## src/rtl/rs_alu_station.sv

```systemverilog
// Reservation station for one ALU pipe: holds dispatched ops, snoops the CDB for
// missing operands, exposes a ready vector and issues the granted entry into a one-cycle issue register.
module rs_alu_station #(
  parameter int RS_ENT_NUM = 2,
  parameter int RS_ENT_SEL = 1,
  parameter int DATA_W     = 32,
  parameter int TAG_W      = 6,
  parameter int OP_W       = 4
) (
  input  logic                  i_clk,
  input  logic                  i_rst_n,
  input  logic                  i_flush,
  input  logic                  i_dsp_vld,
  input  logic [OP_W-1:0]       i_dsp_op,
  input  logic                  i_dsp_src1_rdy,
  input  logic [DATA_W-1:0]     i_dsp_src1_data,
  input  logic [TAG_W-1:0]      i_dsp_src1_tag,
  input  logic                  i_dsp_src2_rdy,
  input  logic [DATA_W-1:0]     i_dsp_src2_data,
  input  logic [TAG_W-1:0]      i_dsp_src2_tag,
  input  logic [TAG_W-1:0]      i_dsp_dst_tag,
  output logic                  o_full,
  input  logic                  i_cdb_vld,
  input  logic [TAG_W-1:0]      i_cdb_tag,
  input  logic [DATA_W-1:0]     i_cdb_data,
  output logic [RS_ENT_NUM-1:0] o_rdy_vec,
  input  logic                  i_sel_vld,
  input  logic [RS_ENT_SEL-1:0] i_sel,
  output logic                  o_iss_vld,
  output logic [OP_W-1:0]       o_iss_op,
  output logic [DATA_W-1:0]     o_iss_src1,
  output logic [DATA_W-1:0]     o_iss_src2,
  output logic [TAG_W-1:0]      o_iss_dst_tag
);

  typedef struct packed {
    logic              vld;
    logic [OP_W-1:0]   op;
    logic              s1_rdy;
    logic [DATA_W-1:0] s1_data;
    logic [TAG_W-1:0]  s1_tag;
    logic              s2_rdy;
    logic [DATA_W-1:0] s2_data;
    logic [TAG_W-1:0]  s2_tag;
    logic [TAG_W-1:0]  dst_tag;
  } ent_t;

  ent_t ent_q [RS_ENT_NUM];
  ent_t ent_d [RS_ENT_NUM];

  logic [RS_ENT_NUM-1:0] vld_vec;
  logic [RS_ENT_NUM-1:0] rdy_vec;
  logic [RS_ENT_NUM-1:0] free_oh;
  logic [RS_ENT_NUM-1:0] iss_oh;
  ent_t                  sel_ent;
  logic                  dsp_acc;
  logic                  iss_fire;
  logic                  s1_byp;
  logic                  s2_byp;

  logic                  iss_vld_q, iss_vld_d;
  logic [OP_W-1:0]       iss_op_q, iss_op_d;
  logic [DATA_W-1:0]     iss_src1_q, iss_src1_d;
  logic [DATA_W-1:0]     iss_src2_q, iss_src2_d;
  logic [TAG_W-1:0]      iss_dst_q, iss_dst_d;

  always_comb begin
    for (int k = 0; k < RS_ENT_NUM; k++) begin
      vld_vec[k] = ent_q[k].vld;
      rdy_vec[k] = ent_q[k].vld & ent_q[k].s1_rdy & ent_q[k].s2_rdy;
    end
  end

  // Descending scan so the lowest free index wins.
  always_comb begin
    free_oh = '0;
    for (int k = RS_ENT_NUM - 1; k >= 0; k--) begin
      if (!vld_vec[k]) begin
        free_oh    = '0;
        free_oh[k] = 1'b1;
      end
    end
  end

  always_comb begin
    iss_oh  = '0;
    sel_ent = '0;
    for (int k = 0; k < RS_ENT_NUM; k++) begin
      if (i_sel_vld && (i_sel == RS_ENT_SEL'(k)) && rdy_vec[k]) begin
        iss_oh[k] = 1'b1;
        sel_ent   = ent_q[k];
      end
    end
  end

  assign o_full   = &vld_vec;
  assign dsp_acc  = i_dsp_vld & ~o_full;
  assign iss_fire = |iss_oh;
  assign s1_byp   = ~i_dsp_src1_rdy & i_cdb_vld & (i_dsp_src1_tag == i_cdb_tag);
  assign s2_byp   = ~i_dsp_src2_rdy & i_cdb_vld & (i_dsp_src2_tag == i_cdb_tag);

  always_comb begin
    for (int k = 0; k < RS_ENT_NUM; k++) begin
      ent_d[k] = ent_q[k];
      if (i_flush) begin
        ent_d[k].vld = 1'b0;
      end else if (dsp_acc && free_oh[k]) begin
        ent_d[k].vld     = 1'b1;
        ent_d[k].op      = i_dsp_op;
        ent_d[k].s1_rdy  = i_dsp_src1_rdy | s1_byp;
        ent_d[k].s1_data = s1_byp ? i_cdb_data : i_dsp_src1_data;
        ent_d[k].s1_tag  = i_dsp_src1_tag;
        ent_d[k].s2_rdy  = i_dsp_src2_rdy | s2_byp;
        ent_d[k].s2_data = s2_byp ? i_cdb_data : i_dsp_src2_data;
        ent_d[k].s2_tag  = i_dsp_src2_tag;
        ent_d[k].dst_tag = i_dsp_dst_tag;
      end else if (ent_q[k].vld) begin
        if (iss_oh[k]) ent_d[k].vld = 1'b0;
        if (!ent_q[k].s1_rdy && i_cdb_vld && (ent_q[k].s1_tag == i_cdb_tag)) begin
          ent_d[k].s1_rdy  = 1'b1;
          ent_d[k].s1_data = i_cdb_data;
        end
        if (!ent_q[k].s2_rdy && i_cdb_vld && (ent_q[k].s2_tag == i_cdb_tag)) begin
          ent_d[k].s2_rdy  = 1'b1;
          ent_d[k].s2_data = i_cdb_data;
        end
      end
    end
  end

  // Payload only reloads on a real grant; valid is the sole qualifier downstream.
  always_comb begin
    iss_vld_d  = iss_fire & ~i_flush;
    iss_op_d   = iss_op_q;
    iss_src1_d = iss_src1_q;
    iss_src2_d = iss_src2_q;
    iss_dst_d  = iss_dst_q;
    if (iss_fire && !i_flush) begin
      iss_op_d   = sel_ent.op;
      iss_src1_d = sel_ent.s1_data;
      iss_src2_d = sel_ent.s2_data;
      iss_dst_d  = sel_ent.dst_tag;
    end
  end

  always_ff @(posedge i_clk or negedge i_rst_n) begin
    if (!i_rst_n) begin
      for (int k = 0; k < RS_ENT_NUM; k++) ent_q[k] <= '0;
      iss_vld_q  <= 1'b0;
      iss_op_q   <= '0;
      iss_src1_q <= '0;
      iss_src2_q <= '0;
      iss_dst_q  <= '0;
    end else begin
      for (int k = 0; k < RS_ENT_NUM; k++) ent_q[k] <= ent_d[k];
      iss_vld_q  <= iss_vld_d;
      iss_op_q   <= iss_op_d;
      iss_src1_q <= iss_src1_d;
      iss_src2_q <= iss_src2_d;
      iss_dst_q  <= iss_dst_d;
    end
  end

  assign o_rdy_vec     = rdy_vec;
  assign o_iss_vld     = iss_vld_q;
  assign o_iss_op      = iss_op_q;
  assign o_iss_src1    = iss_src1_q;
  assign o_iss_src2    = iss_src2_q;
  assign o_iss_dst_tag = iss_dst_q;

endmodule

```

## config.mk

```make
export PLATFORM = ihp-sg13g2
export DESIGN_NAME = rs_alu_station
export DESIGN_NICKNAME = d
export VERILOG_FILES = /design/src/rtl/rs_alu_station.sv
export SDC_FILE = /design/constraint.sdc
export NUM_CORES = 1
export LEC_CHECK = 0
export BUFFER_PORTS_ARGS = -buffer_cell sg13g2_buf_2
export CAP_MARGIN = 0
export CORE_ASPECT_RATIO = 1.1
export CORE_MARGIN = 20
export CORE_UTILIZATION = 50
export DETAILED_ROUTE_END_ITERATION = 10
export GPL_TIMING_DRIVEN = 0
export PLACE_DENSITY = 0.74
export SKIP_CTS_REPAIR_TIMING = 1
export SLEW_MARGIN = 0
export SYNTH_ARGS = -nofsm -noshare
export SYNTH_HDL_FRONTEND = slang
export SYNTH_SLANG_ARGS = --single-unit
```

## constraint.sdc

```tcl
create_clock -name i_clk -period 3.45 [get_ports i_clk]
set_input_delay 0.345 -clock i_clk [delete_from_list [all_inputs] [get_ports i_clk]]
set_output_delay 0.345 -clock i_clk [all_outputs]
set_load 0.02 [all_outputs]
```

Word level (Yosys, flattened, before mapping)
Cells that the tools add are included.
{"block": "totals", "ff_bits": 253, "input_bits": 133, "output_inout_bits": 78, "word_cells": 108}
{"block": "classes", "eq_ne": 6, "muxes": 28, "n_bitwise": 17, "n_reduce_logical": 34}
{"operator": "$mux W33", "count": 12}
{"operator": "$mux W88", "count": 2}
{"operator": "$mux W32", "count": 2}
{"operator": "$eq A6 B6 Y1", "count": 6}
{"operator": "$logic_and A1 B1 Y1", "count": 15}
{"operator": "$reduce_and A3 Y1", "count": 4}
{"operator": "$reduce_bool A2 Y1", "count": 6}
{"operator": "$and A1 B1 Y1", "count": 10}
{"operator": "$mux W1", "count": 10}
{"operator": "$reduce_and A2 Y1", "count": 3}
{"operator": "$logic_not A1 Y1", "count": 5}
{"operator": "$not A1 Y1", "count": 5}
{"operator": "$mux W2", "count": 2}
{"operator": "$or A1 B1 Y1", "count": 2}
{"operator": "$reduce_or A2 Y1", "count": 1}

Logic depth before layout (Yosys ltp)
Gate-level depths: netlist of run 1.
{"block": "depth", "depth_word": 8, "ltp_mapped": 9, "depth_no_buf": 5}

Worst setup path after synthesis of run 1
Ideal clock, no wire load.
{"block": "synth_path", "path_kind": "input to register", "startpoint": "in i_cdb_tag[2]", "endpoint": "reg ent_q[141] (netlist name)", "setup_time_ps": 122, "arrival_time_ps": 1253, "t_required_ps": 3328, "setup_slack_ps": 2075, "path_stages": 7, "n_path_buf": 2, "path_cell_list": "buf_8 -> xor2_1 -> nor4_2 -> a21oi_2 -> buf_8 -> mux2_1 -> mux2_1"}
{"block": "synth_via", "elab_chain_len": 4}
{"item": "start, declared", "line_no": "24", "rtl": "input logic [TAG_W-1:0] i_cdb_tag,"}
{"item": "$eq A6 B6 Y1 (on tied branches)", "line_no": "99, 119"}
{"item": "$and A1 B1 Y1 or $logic_and A1 B1 Y1 (tied branches)", "line_no": "99, 119"}
{"item": "$mux W32 or $reduce_bool A2 Y1 (tied branches)"}
{"item": "$mux W33 or $reduce_and A3 Y1 (tied branches)"}
Parallel ways exist; a longest one is shown, timed or not.
A chain may end at the register's enable or synchronous reset.

Final worst setup path of run 1
{"block": "layout_path", "startpoint": "reg ent_q[177] (netlist name)", "endpoint": "reg iss_src1_q[24] (netlist: o_iss_src1[24])"}
{"block": "layout_via", "elab_chain_len": 6}
{"item": "$and A1 B1 Y1 * (2 in series)", "line_no": "70", "rtl": "rdy_vec[k] = ent_q[k].vld & ent_q[k].s1_rdy & ent_q[k].s2_rdy;"}
{"item": "$logic_and A1 B1 Y1 *", "line_no": "89", "rtl": "if (i_sel_vld && (i_sel == RS_ENT_SEL'(k)) && rdy_vec[k]) begin"}
{"item": "$mux W1", "line_no": "89"}
{"item": "$reduce_or A2 Y1", "line_no": "98", "rtl": "assign iss_fire = |iss_oh;"}
{"item": "$logic_and A1 B1 Y1", "line_no": "138", "rtl": "if (iss_fire && !i_flush) begin"}
{"item": "end signal, assigned", "line_no": "158", "rtl": "iss_src1_q <= iss_src1_d;"}
{"item": "end, declared", "line_no": "63", "rtl": "logic [DATA_W-1:0] iss_src1_q, iss_src1_d;"}
Every way passes the cells marked *; elsewhere a longest branch is shown, timed or not.

==> flow_metrics.env, run 1 <==
export IMPL_place_gp_congestion=0.542
export IMPL_clk_latency_ns=0.29
export IMPL_maxCapViolations=0
export IMPL_final_antenna_net_count=0
export IMPL_port_buffers=203
export IMPL_vias=8515
export IMPL_slowest_stage="buf_1"
export IMPL_vdd_drop_max_v=0.0193
export IMPL_tritoncts="built"
export IMPL_min_path_type="input port to flop"
export IMPL_clock_skew_ns=0.00748
export IMPL_tap_cells=0
export IMPL_synthToLayoutAreaGrowth_pct=19.6
export IMPL_arrival_ns=2.01
export IMPL_crit_path_max_fanout=8
export IMPL_utilization=0.609
export IMPL_critPathTopFamily="buffers and inverters"
export IMPL_diodes=0
export IMPL_die_w_um=239
export IMPL_ys_ff_latch=253
export IMPL_vias_per_cell=6.60
export IMPL_grt_pass1_wl_um=73400
export IMPL_row_count=57
export IMPL_crit_path_max_incr_delay_ns=0.28
export IMPL_ys_seq_area_frac=0.567
export IMPL_io_pins=211
export IMPL_start_util=0.509
export IMPL_maxSlewViolCount=0
export IMPL_synth_area_per_cell_um2=23.2
export IMPL_synth_area_leaders="dfrbpq_1 57%, mux2_1 25%, a22oi_1 3.8%, o21ai_1 3.2%, nand2_1 2.6%"
export IMPL_total_leakage_power_uw=1.26
export IMPL_grtUsageTotal=0.104
export IMPL_synth_cell_type_count=23
export IMPL_setup_violations=0
export IMPL_drive_gt1_frac=0.234
export IMPL_fin_area_um2=26100
export IMPL_coreArea_um2=42900
export IMPL_fill_cells=2078
export IMPL_timing_slew_headroom=0.865
export IMPL_grt_ovfl_total=0
export IMPL_path_cells="and3_1, and2_1, buf_2, buf_2, buf_1, buf_1, buf_1, a22oi_1, o21ai_1"
export IMPL_final_hold_viol_count=0
export IMPL_synthesis_area_um2=21900
export IMPL_clockBufferDepth=3
export IMPL_crit_top_cell="buf_1"
export IMPL_cts_root_buf="buf_8"
export IMPL_fp_dieH_um=259
export IMPL_dr_pass1_iters=4
export IMPL_fin_crit_ns=1.85
export IMPL_endpoint_kind="flop"
export IMPL_rsz0062_at_grt="false"
export IMPL_min_period_over_period=0.536
export IMPL_syn_nets=1075
export IMPL_start_kind="flop"
export IMPL_dp_final_hpwl_um=39800
export IMPL_syn_inst=942
export IMPL_fin_tns_setup_ns=0
export IMPL_status="finished clean"
export IMPL_grt_pass1_vias=9291
export IMPL_wire_per_inst_um=38.9
export IMPL_drc_errors=0
export IMPL_synth_top_area_frac=0.567
export IMPL_synth_largest_area_cell="dfrbpq_1"
export IMPL_wirelength_um=50200
export IMPL_nets=1425
export IMPL_powerDensity_nw_per_um2=358
export IMPL_fmax_mhz=541
export IMPL_antenna_found_initial=0
export IMPL_place_area_um2=24500
export IMPL_cts_buffers=41
export IMPL_cp_buffers_inverters=5
export IMPL_grt_max_degree=9
export IMPL_dieArea_um2=62100
export IMPL_drv_fanout=0
export IMPL_max_slew_worst_pin_slew_ns=0.338
export IMPL_place_inst=1249
export IMPL_cts_reportedPaths_clkPinSlew_ns=0.03
export IMPL_cts_max_level=3
export IMPL_final_cell_count_no_fill=1291
export IMPL_ys_warn_count=1
export IMPL_crit_type="flop to flop"
export IMPL_cts_sinks=253
export IMPL_first_iter_violations=422
export IMPL_critPathRequiredTime_ns=3.61
==> cells by family (layout without fill, tap and decap cells) <==
logic type	after synthesis	after routing	synth area share
simple gates	109	109	0.0417
compound gates	161	161	0.0737
xor+xnor	36	36	0.0239
mux	302	302	0.251
flops	253	253	0.567
buf+inv	81	430	0.0430
==> per-layer routing <==
metal | routed length [µm] | global-route usage
Metal2 | 26400 | 0.255
Metal4 | 924 | 0.00138
Metal5 | 0 | 0
Metal3 | 22800 | 0.170
==> where the power goes <==
group	switching (µW)	internal [µW]
logic	757	736
registers	329	5150
clock network	842	1560
total	1930	7440
==> synth_stat cells <==
| master | count |
|---|---|
| buf_1 | 26 |
| dfrbpq_1 | 253 |
| o21ai_1 | 76 |
| a21oi_2 | 3 |
| a21oi_1 | 6 |
| nor4_1 | 8 |
| mux2_1 | 302 |
| nand3b_1 | 1 |
| a22oi_1 | 76 |
| buf_4 | 7 |
| and3_1 | 3 |
| nor2_1 | 4 |
| nor3_2 | 1 |
| nand2b_1 | 4 |
| buf_2 | 27 |
| nor2b_1 | 2 |
| buf_8 | 16 |
| xor2_1 | 36 |
| nand2_1 | 79 |
| inv_1 | 5 |
| and2_1 | 2 |
| nor3_1 | 2 |
| nor4_2 | 3 |
==> flip-flops by register name, summed over array words and instances, names as in the netlist <==
signal / flops
ent_q: 178
o_iss_src1: 32
o_iss_src2: 32
o_iss_dst_tag: 6
o_iss_op: 4
o_iss_vld: 1
==> layout by cell type (no fill, tap or decap), drive strengths merged <==
master  instances
nand2b          4
nor2            4
mux2          302
nand2          79
inv             5
o21ai          76
dfrbpq        253
nor4           11
and2            2
nor2b           2
and3            3
nor3            3
xor2           36
a21oi           9
buf           425
a22oi          76
nand3b          1
==> per-stage QoR <==
step	hold slack, ns	power (µW)	setup slack [ns]
after global routing	0.212	9670	1.41
after global placement	0.271	6960	-0.216
after CTS	0.224	9400	1.56
final	0.248	9370	1.60
after detailed placement	0.275	7010	1.35
after floorplan	0.283	6290	2.07
==> worst paths after layout <==
check / startpoint / endpoint / slack, ns / cells after the start
worst min-delay path: i_dsp_op[2] / ent_q[86]$_DFFE_PN0P_ / 0.25 / 2
max in group asynchronous: i_rst_n / ent_q[49]$_DFFE_PN0P_ / 2.16 / 5
worst max-delay path: ent_q[177]$_DFF_PN0_ / o_iss_src1[24]$_DFFE_PN0P_ / 1.60 / 9
worst max register to register: ent_q[177]$_DFF_PN0_ / o_iss_src1[24]$_DFFE_PN0P_ / 1.60 / 9
worst min register to register: o_iss_src1[10]$_DFFE_PN0P_ / o_iss_src1[10]$_DFFE_PN0P_ / 0.28 / 2
min in group asynchronous: i_rst_n / o_iss_src2[26]$_DFFE_PN0P_ / 0.46 / 2
==> layout make-up <==
| class | instances | area (µm²) | area share |
|---|---|---|---|
| repair buffers | 307 | 2600 | 0.0993 |
| flip-flops and latches | 253 | 12400 | 0.474 |
| inverters | 5 | 27.2 | 0.00104 |
| clock buffers | 42 | 1690 | 0.0645 |
| multi-input cells | 608 | 8530 | 0.326 |
| plain buffers | 76 | 913 | 0.0349 |
No activity file was read; power rests on OpenSTA's default activity.
==> run 2, diff against run 1 <==
PLACE_DENSITY = 0.77   (was 0.74)
clock period = 1.6 ns   (was 3.45 ns; I/O delays follow)
==> run 2 against run 1 <==
- non-clock buffer count up 8
- first-iteration DRC count fell by 2.4%
- utilization grew 0.57 points
- hold slack worse by 0.18 ns
- count of clock-buffer cells in the layout unchanged
- sequential power up 120%
- critical endpoint is now o_iss_src1[14]$_DFFE_PN0P_
- largest cell class unchanged
==> flow_metrics.env, run 2 (synthesis gave the netlist of run 1 again) <==
export IMPL_clock_skew_ns=0.00476
export IMPL_final_hold_viol_count=0
export IMPL_start_util=0.509
export IMPL_vias=8712
export IMPL_diodes=0
export IMPL_clockBufferDepth=3
export IMPL_drive_gt1_frac=0.262
export IMPL_cts_buffers=41
export IMPL_arrival_ns=1.70
export IMPL_total_power_uw=20200
export IMPL_final_cell_mix="302 x mux2_1, 252 x dfrbpq_1, 249 x buf_2, 104 x buf_1, 79 x nand2_1"
export IMPL_min_period_over_period=0.966
export IMPL_wire_per_inst_um=39.3
export IMPL_grt_pass1_wl_um=74700
export IMPL_die_w_um=239
export IMPL_io_pins=211
export IMPL_tritoncts="built"
export IMPL_fp_dieH_um=259
export IMPL_start_kind="flop"
export IMPL_first_iter_violations=412
export IMPL_row_count=57
export IMPL_coreArea_um2=42900
export IMPL_critPathRequiredTime_ns=1.76
export IMPL_status="finished clean"
export IMPL_final_common_cell="mux2_1"
export IMPL_max_slew_worst_pin_slew_ns=0.312
export IMPL_vdd_drop_max_v=0.0151
export IMPL_postLayoutSetupSlackWorst_ns=0.0548
export IMPL_final_antenna_net_count=0
export IMPL_cts_reportedPaths_clkPinSlew_ns=0.02
export IMPL_powerDensity_nw_per_um2=767
export IMPL_endpoint_kind="flop"
export IMPL_tap_cells=0
export IMPL_crit_path_max_fanout=8
export IMPL_clk_latency_ns=0.29
export IMPL_antenna_found_initial=0
export IMPL_grtUsageTotal=0.106
export IMPL_maxCapViolations=0
export IMPL_dieArea_um2=62100
export IMPL_nets=1433
export IMPL_holdWs_ns=0.0666
export IMPL_synthToLayoutAreaGrowth_pct=20.7
export IMPL_grt_pass1_vias=9382
export IMPL_total_leakage_power_uw=1.25
export IMPL_maxSlewViolCount=0
export IMPL_fmax_mhz=647
export IMPL_grt_max_degree=9
export IMPL_cts_sinks=253
export IMPL_cts_root_buf="buf_8"
export IMPL_dp_final_hpwl_um=40400
export IMPL_fill_cells=2067
export IMPL_timing_slew_headroom=0.876
export IMPL_place_gp_congestion=0.553
export IMPL_crit_type="flop to flop"
export IMPL_setup_violations=0
export IMPL_min_path_type="input port to flop"
export IMPL_wirelength_um=51100
export IMPL_top_register="ent_q"
export IMPL_cts_max_level=3
export IMPL_place_ws_ns=-0.263
export IMPL_vias_per_cell=6.71
export IMPL_fin_crit_ns=1.55
export IMPL_dr_pass1_iters=5
export IMPL_grt_ovfl_total=0
export IMPL_drc_errors=0
export IMPL_drv_fanout=0
export IMPL_port_buffers=203
export IMPL_fin_tns_setup_ns=0
export IMPL_largest_reg_flops=178
==> run 2: cell types whose count changed in the layout (fill, tap and decap cells not counted), sizes merged <==
cell,before,now
buf,425,433
==> run 2: critical path, stage by stage (launching register included) <==
cell,delay [ns]
dfrbpq_1,0.25
and3_1,0.17
and2_1,0.10
buf_2,0.10
buf_2,0.10
buf_4,0.15
buf_1,0.17
buf_4,0.17
a22oi_1,0.10
o21ai_1,0.10
==> run 2: area by class of cell <==
type                    instances  area [µm²]  area share
clock buffers                  42        1690      0.0639
inverters                       5        27.2     0.00103
multi-input cells             608        8540       0.323
plain buffers                  76         920      0.0349
repair buffers                315        2830       0.107
flip-flops and latches        253       12400       0.470
==> run 2: metal layers <==
layer	vias to the layer above	wire [µm]	part of all wire	global-route usage
Metal5	-	0	0	0
Metal4	0	1430	0.028	0
Metal3	173	23900	0.47	0.178
Metal2	4213	25700	0.50	0.254
Metal1	4326	-	-	-
==> run 2: power by group <==
| part | switching, µW | internal (µW) |
|---|---|---|
| Clock | 1810 | 3360 |
| Sequential | 715 | 11100 |
| Combinational | 1640 | 1610 |
==> run 2: worst paths after layout <==
check                      cells after the start                          to  slack [ns]                  startpoint
min in group asynchronous                      3       ent_q[82]$_DFFE_PN0P_        0.50                     i_rst_n
setup reg to reg                               9  o_iss_src1[14]$_DFFE_PN0P_        0.05        ent_q[177]$_DFF_PN0_
hold / removal                                 2      ent_q[176]$_DFFE_PN0P_        0.07                 i_dsp_op[3]
max in group asynchronous                      6       ent_q[85]$_DFFE_PN0P_        0.19                     i_rst_n
setup / recovery                               9  o_iss_src1[14]$_DFFE_PN0P_        0.05        ent_q[177]$_DFF_PN0_
hold reg to reg                                2  o_iss_src1[13]$_DFFE_PN0P_        0.28  o_iss_src1[13]$_DFFE_PN0P_
==> run 2: per-stage QoR <==
step / cell area, µm² / util / cells
6_report: 26400 / 0.615 / 1299
5_1_grt: 26400 / 0.615 / 1299
4_1_cts: 26100 / 0.609 / 1290
3_5_place_dp: 24500 / 0.570 / 1248
3_3_place_gp: 23700 / 0.552 / 1145
2_1_floorplan: 21900 / - / 942
==> run 3, diff against run 2 <==
PLACE_DENSITY = 0.74   (was 0.77)
clock period = 1.7 ns   (was 1.6 ns; I/O delays follow)
==> run 3 against run 2 <==
- routed wire length decreased by 1.8%
- final cell count decreased by 0.62%
- count of clock-buffer cells in the layout unchanged
- utilization down 0.41 points
- power shrank 6.0%
- largest power group unchanged
- flip-flop and latch count is the same
- clock skew up 0.0037 ns
- combinational power down 6.5%
- clock power decreased by 5.8%
- global-route usage shrank 0.15 points
- first-iteration DRC count up 9.0%
==> flow_metrics.env, run 3 (synthesis gave the netlist of run 1 again) <==
export IMPL_final_antenna_net_count=0
export IMPL_largest_reg_flops=178
export IMPL_rrSetupSlack_ns=0.09
export IMPL_crit_path_max_fanout=8
export IMPL_max_slew_worst_pin_slew_ns=0.306
export IMPL_tritoncts="built"
export IMPL_critPathRequiredTime_ns=1.87
export IMPL_cts_reportedPaths_clkPinSlew_ns=0.03
export IMPL_fill_cells=2065
export IMPL_clockBufferDepth=3
export IMPL_setup_violations=0
export IMPL_top_register="ent_q"
export IMPL_grt_max_degree=9
export IMPL_drive_gt1_frac=0.253
export IMPL_row_count=57
export IMPL_final_cell_count_no_fill=1291
export IMPL_port_buffers=203
export IMPL_wirelength_um=50100
export IMPL_tap_cells=0
export IMPL_die_w_um=239
export IMPL_reg2reg_from="ent_q[177]$_DFF_PN0_"
export IMPL_dieArea_um2=62100
export IMPL_cts_max_level=3
export IMPL_fp_dieH_um=259
export IMPL_synthToLayoutAreaGrowth_pct=19.9
export IMPL_maxCapViolations=0
export IMPL_seq_area_um2=12400
export IMPL_crit_top_cell="mux2_1"
export IMPL_timing_slew_headroom=0.878
export IMPL_min_period_over_period=0.945
export IMPL_nets=1425
export IMPL_critPathTopFamily="buffers and inverters"
export IMPL_antenna_found_initial=0
export IMPL_cts_root_buf="buf_8"
export IMPL_cp_buffers_inverters=2
export IMPL_maxSlewViolCount=0
export IMPL_coreArea_um2=42900
export IMPL_fin_crit_ns=1.61
export IMPL_drc_errors=0
export IMPL_final_cell_mix="302 x mux2_1, 253 x dfrbpq_1, 249 x buf_2, 107 x buf_1, 79 x nand2_1"
export IMPL_critPathLaunch="ent_q[177]$_DFF_PN0_"
export IMPL_crit_type="flop to flop"
export IMPL_start_util=0.509
export IMPL_grt_pass1_wl_um=73400
export IMPL_place_area_um2=24500
export IMPL_diodes=0
export IMPL_multi_input_area_um2=8540
export IMPL_fmax_mhz=622
export IMPL_hold_path_startpoint="i_dsp_op[2]"
export IMPL_vdd_drop_max_v=0.0390
export IMPL_grt_pass1_vias=9291
export IMPL_io_pins=211
export IMPL_status="finished clean"
export IMPL_first_iter_violations=449
export IMPL_drv_fanout=0
export IMPL_clk_latency_ns=0.30
export IMPL_vias_per_cell=6.58
export IMPL_grt_ovfl_total=0
export IMPL_dr_pass1_iters=4
export IMPL_cts_buffers=41
export IMPL_endpoint_kind="flop"
export IMPL_start_kind="flop"
export IMPL_cts_sinks=253
export IMPL_crit_path_max_incr_delay_ns=0.29
export IMPL_final_common_cell="mux2_1"
export IMPL_place_gp_congestion=0.542
export IMPL_arrival_ns=1.78
export IMPL_rsz0062_at_grt="false"
export IMPL_grtUsageTotal=0.104
export IMPL_final_hold_viol_count=0
export IMPL_clock_skew_ns=0.00848
export IMPL_min_path_type="input port to flop"
export IMPL_place_inst=1249
export IMPL_powerDensity_nw_per_um2=725
export IMPL_fin_area_um2=26200
export IMPL_slowest_stage="a21oi_2"
export IMPL_dp_final_hpwl_um=39800
export IMPL_total_leakage_power_uw=1.26
export IMPL_vias=8492
export IMPL_wire_per_inst_um=38.8
export IMPL_path_cells="nand2b_1, a21oi_2, buf_8, buf_1, mux2_1, mux2_1"
[run 3: metal layers]
layer / wire, µm / global-route usage / up-vias
Metal1: - / - / 4311
Metal2: 26100 / 0.255 / 4033
Metal3: 22800 / 0.170 / 148
Metal4: 1230 / 0.00138 / 0
Metal5: 0 / 0 / -
[run 3: per-stage QoR]
| stage | worst slack, ns | utilization | TNS [ns] | hold WS [ns] | total power [µW] |
|---|---|---|---|---|---|
| 6_report | 0.0927 | 0.611 | 0 | 0.0715 | 19000 |
| 2_1_floorplan | 0.500 | - | 0 | 0.267 | 12800 |
| 5_1_grt | 0.0137 | 0.611 | 0 | 0.0367 | 19600 |
| 3_3_place_gp | -1.79 | 0.552 | -423.65 | 0.271 | 14100 |
| 3_5_place_dp | -0.226 | 0.570 | -11.12 | 0.275 | 14200 |
| 4_1_cts | -0.185 | 0.609 | -4.96 | 0.0489 | 19100 |
[run 3: where the power goes]
part	internal, µW	switching, µW	total [µW]
clock network	3160	1710	4870
logic	1500	1540	3040
registers	10400	664	11100
[run 3: worst reg2reg max path: stages (launching register included)]
cell and delay, ns:
dfrbpq_1 0.22, nand2b_1 0.19, a21oi_2 0.29, buf_8 0.16, buf_1 0.26, mux2_1 0.24, mux2_1 0.12
[run 3: final timing paths]
kind | endpoint | cells after the start
max | ent_q[144]$_DFFE_PN0P_ | 6
min | ent_q[86]$_DFFE_PN0P_ | 2
max reg2reg | ent_q[144]$_DFFE_PN0P_ | 6
min reg2reg | o_iss_src1[10]$_DFFE_PN0P_ | 2
max in group asynchronous | ent_q[85]$_DFFE_PN0P_ | 5
min in group asynchronous | o_iss_src2[26]$_DFFE_PN0P_ | 2
[run 3: area by class of cell]
class                           instances  share of cell area
Multi-Input combinational cell        608               0.326
Inverter                                5             0.00104
Clock buffer                           42              0.0644
Timing Repair Buffer                  307               0.101
Buffer                                 76              0.0351
Sequential cell                       253               0.473
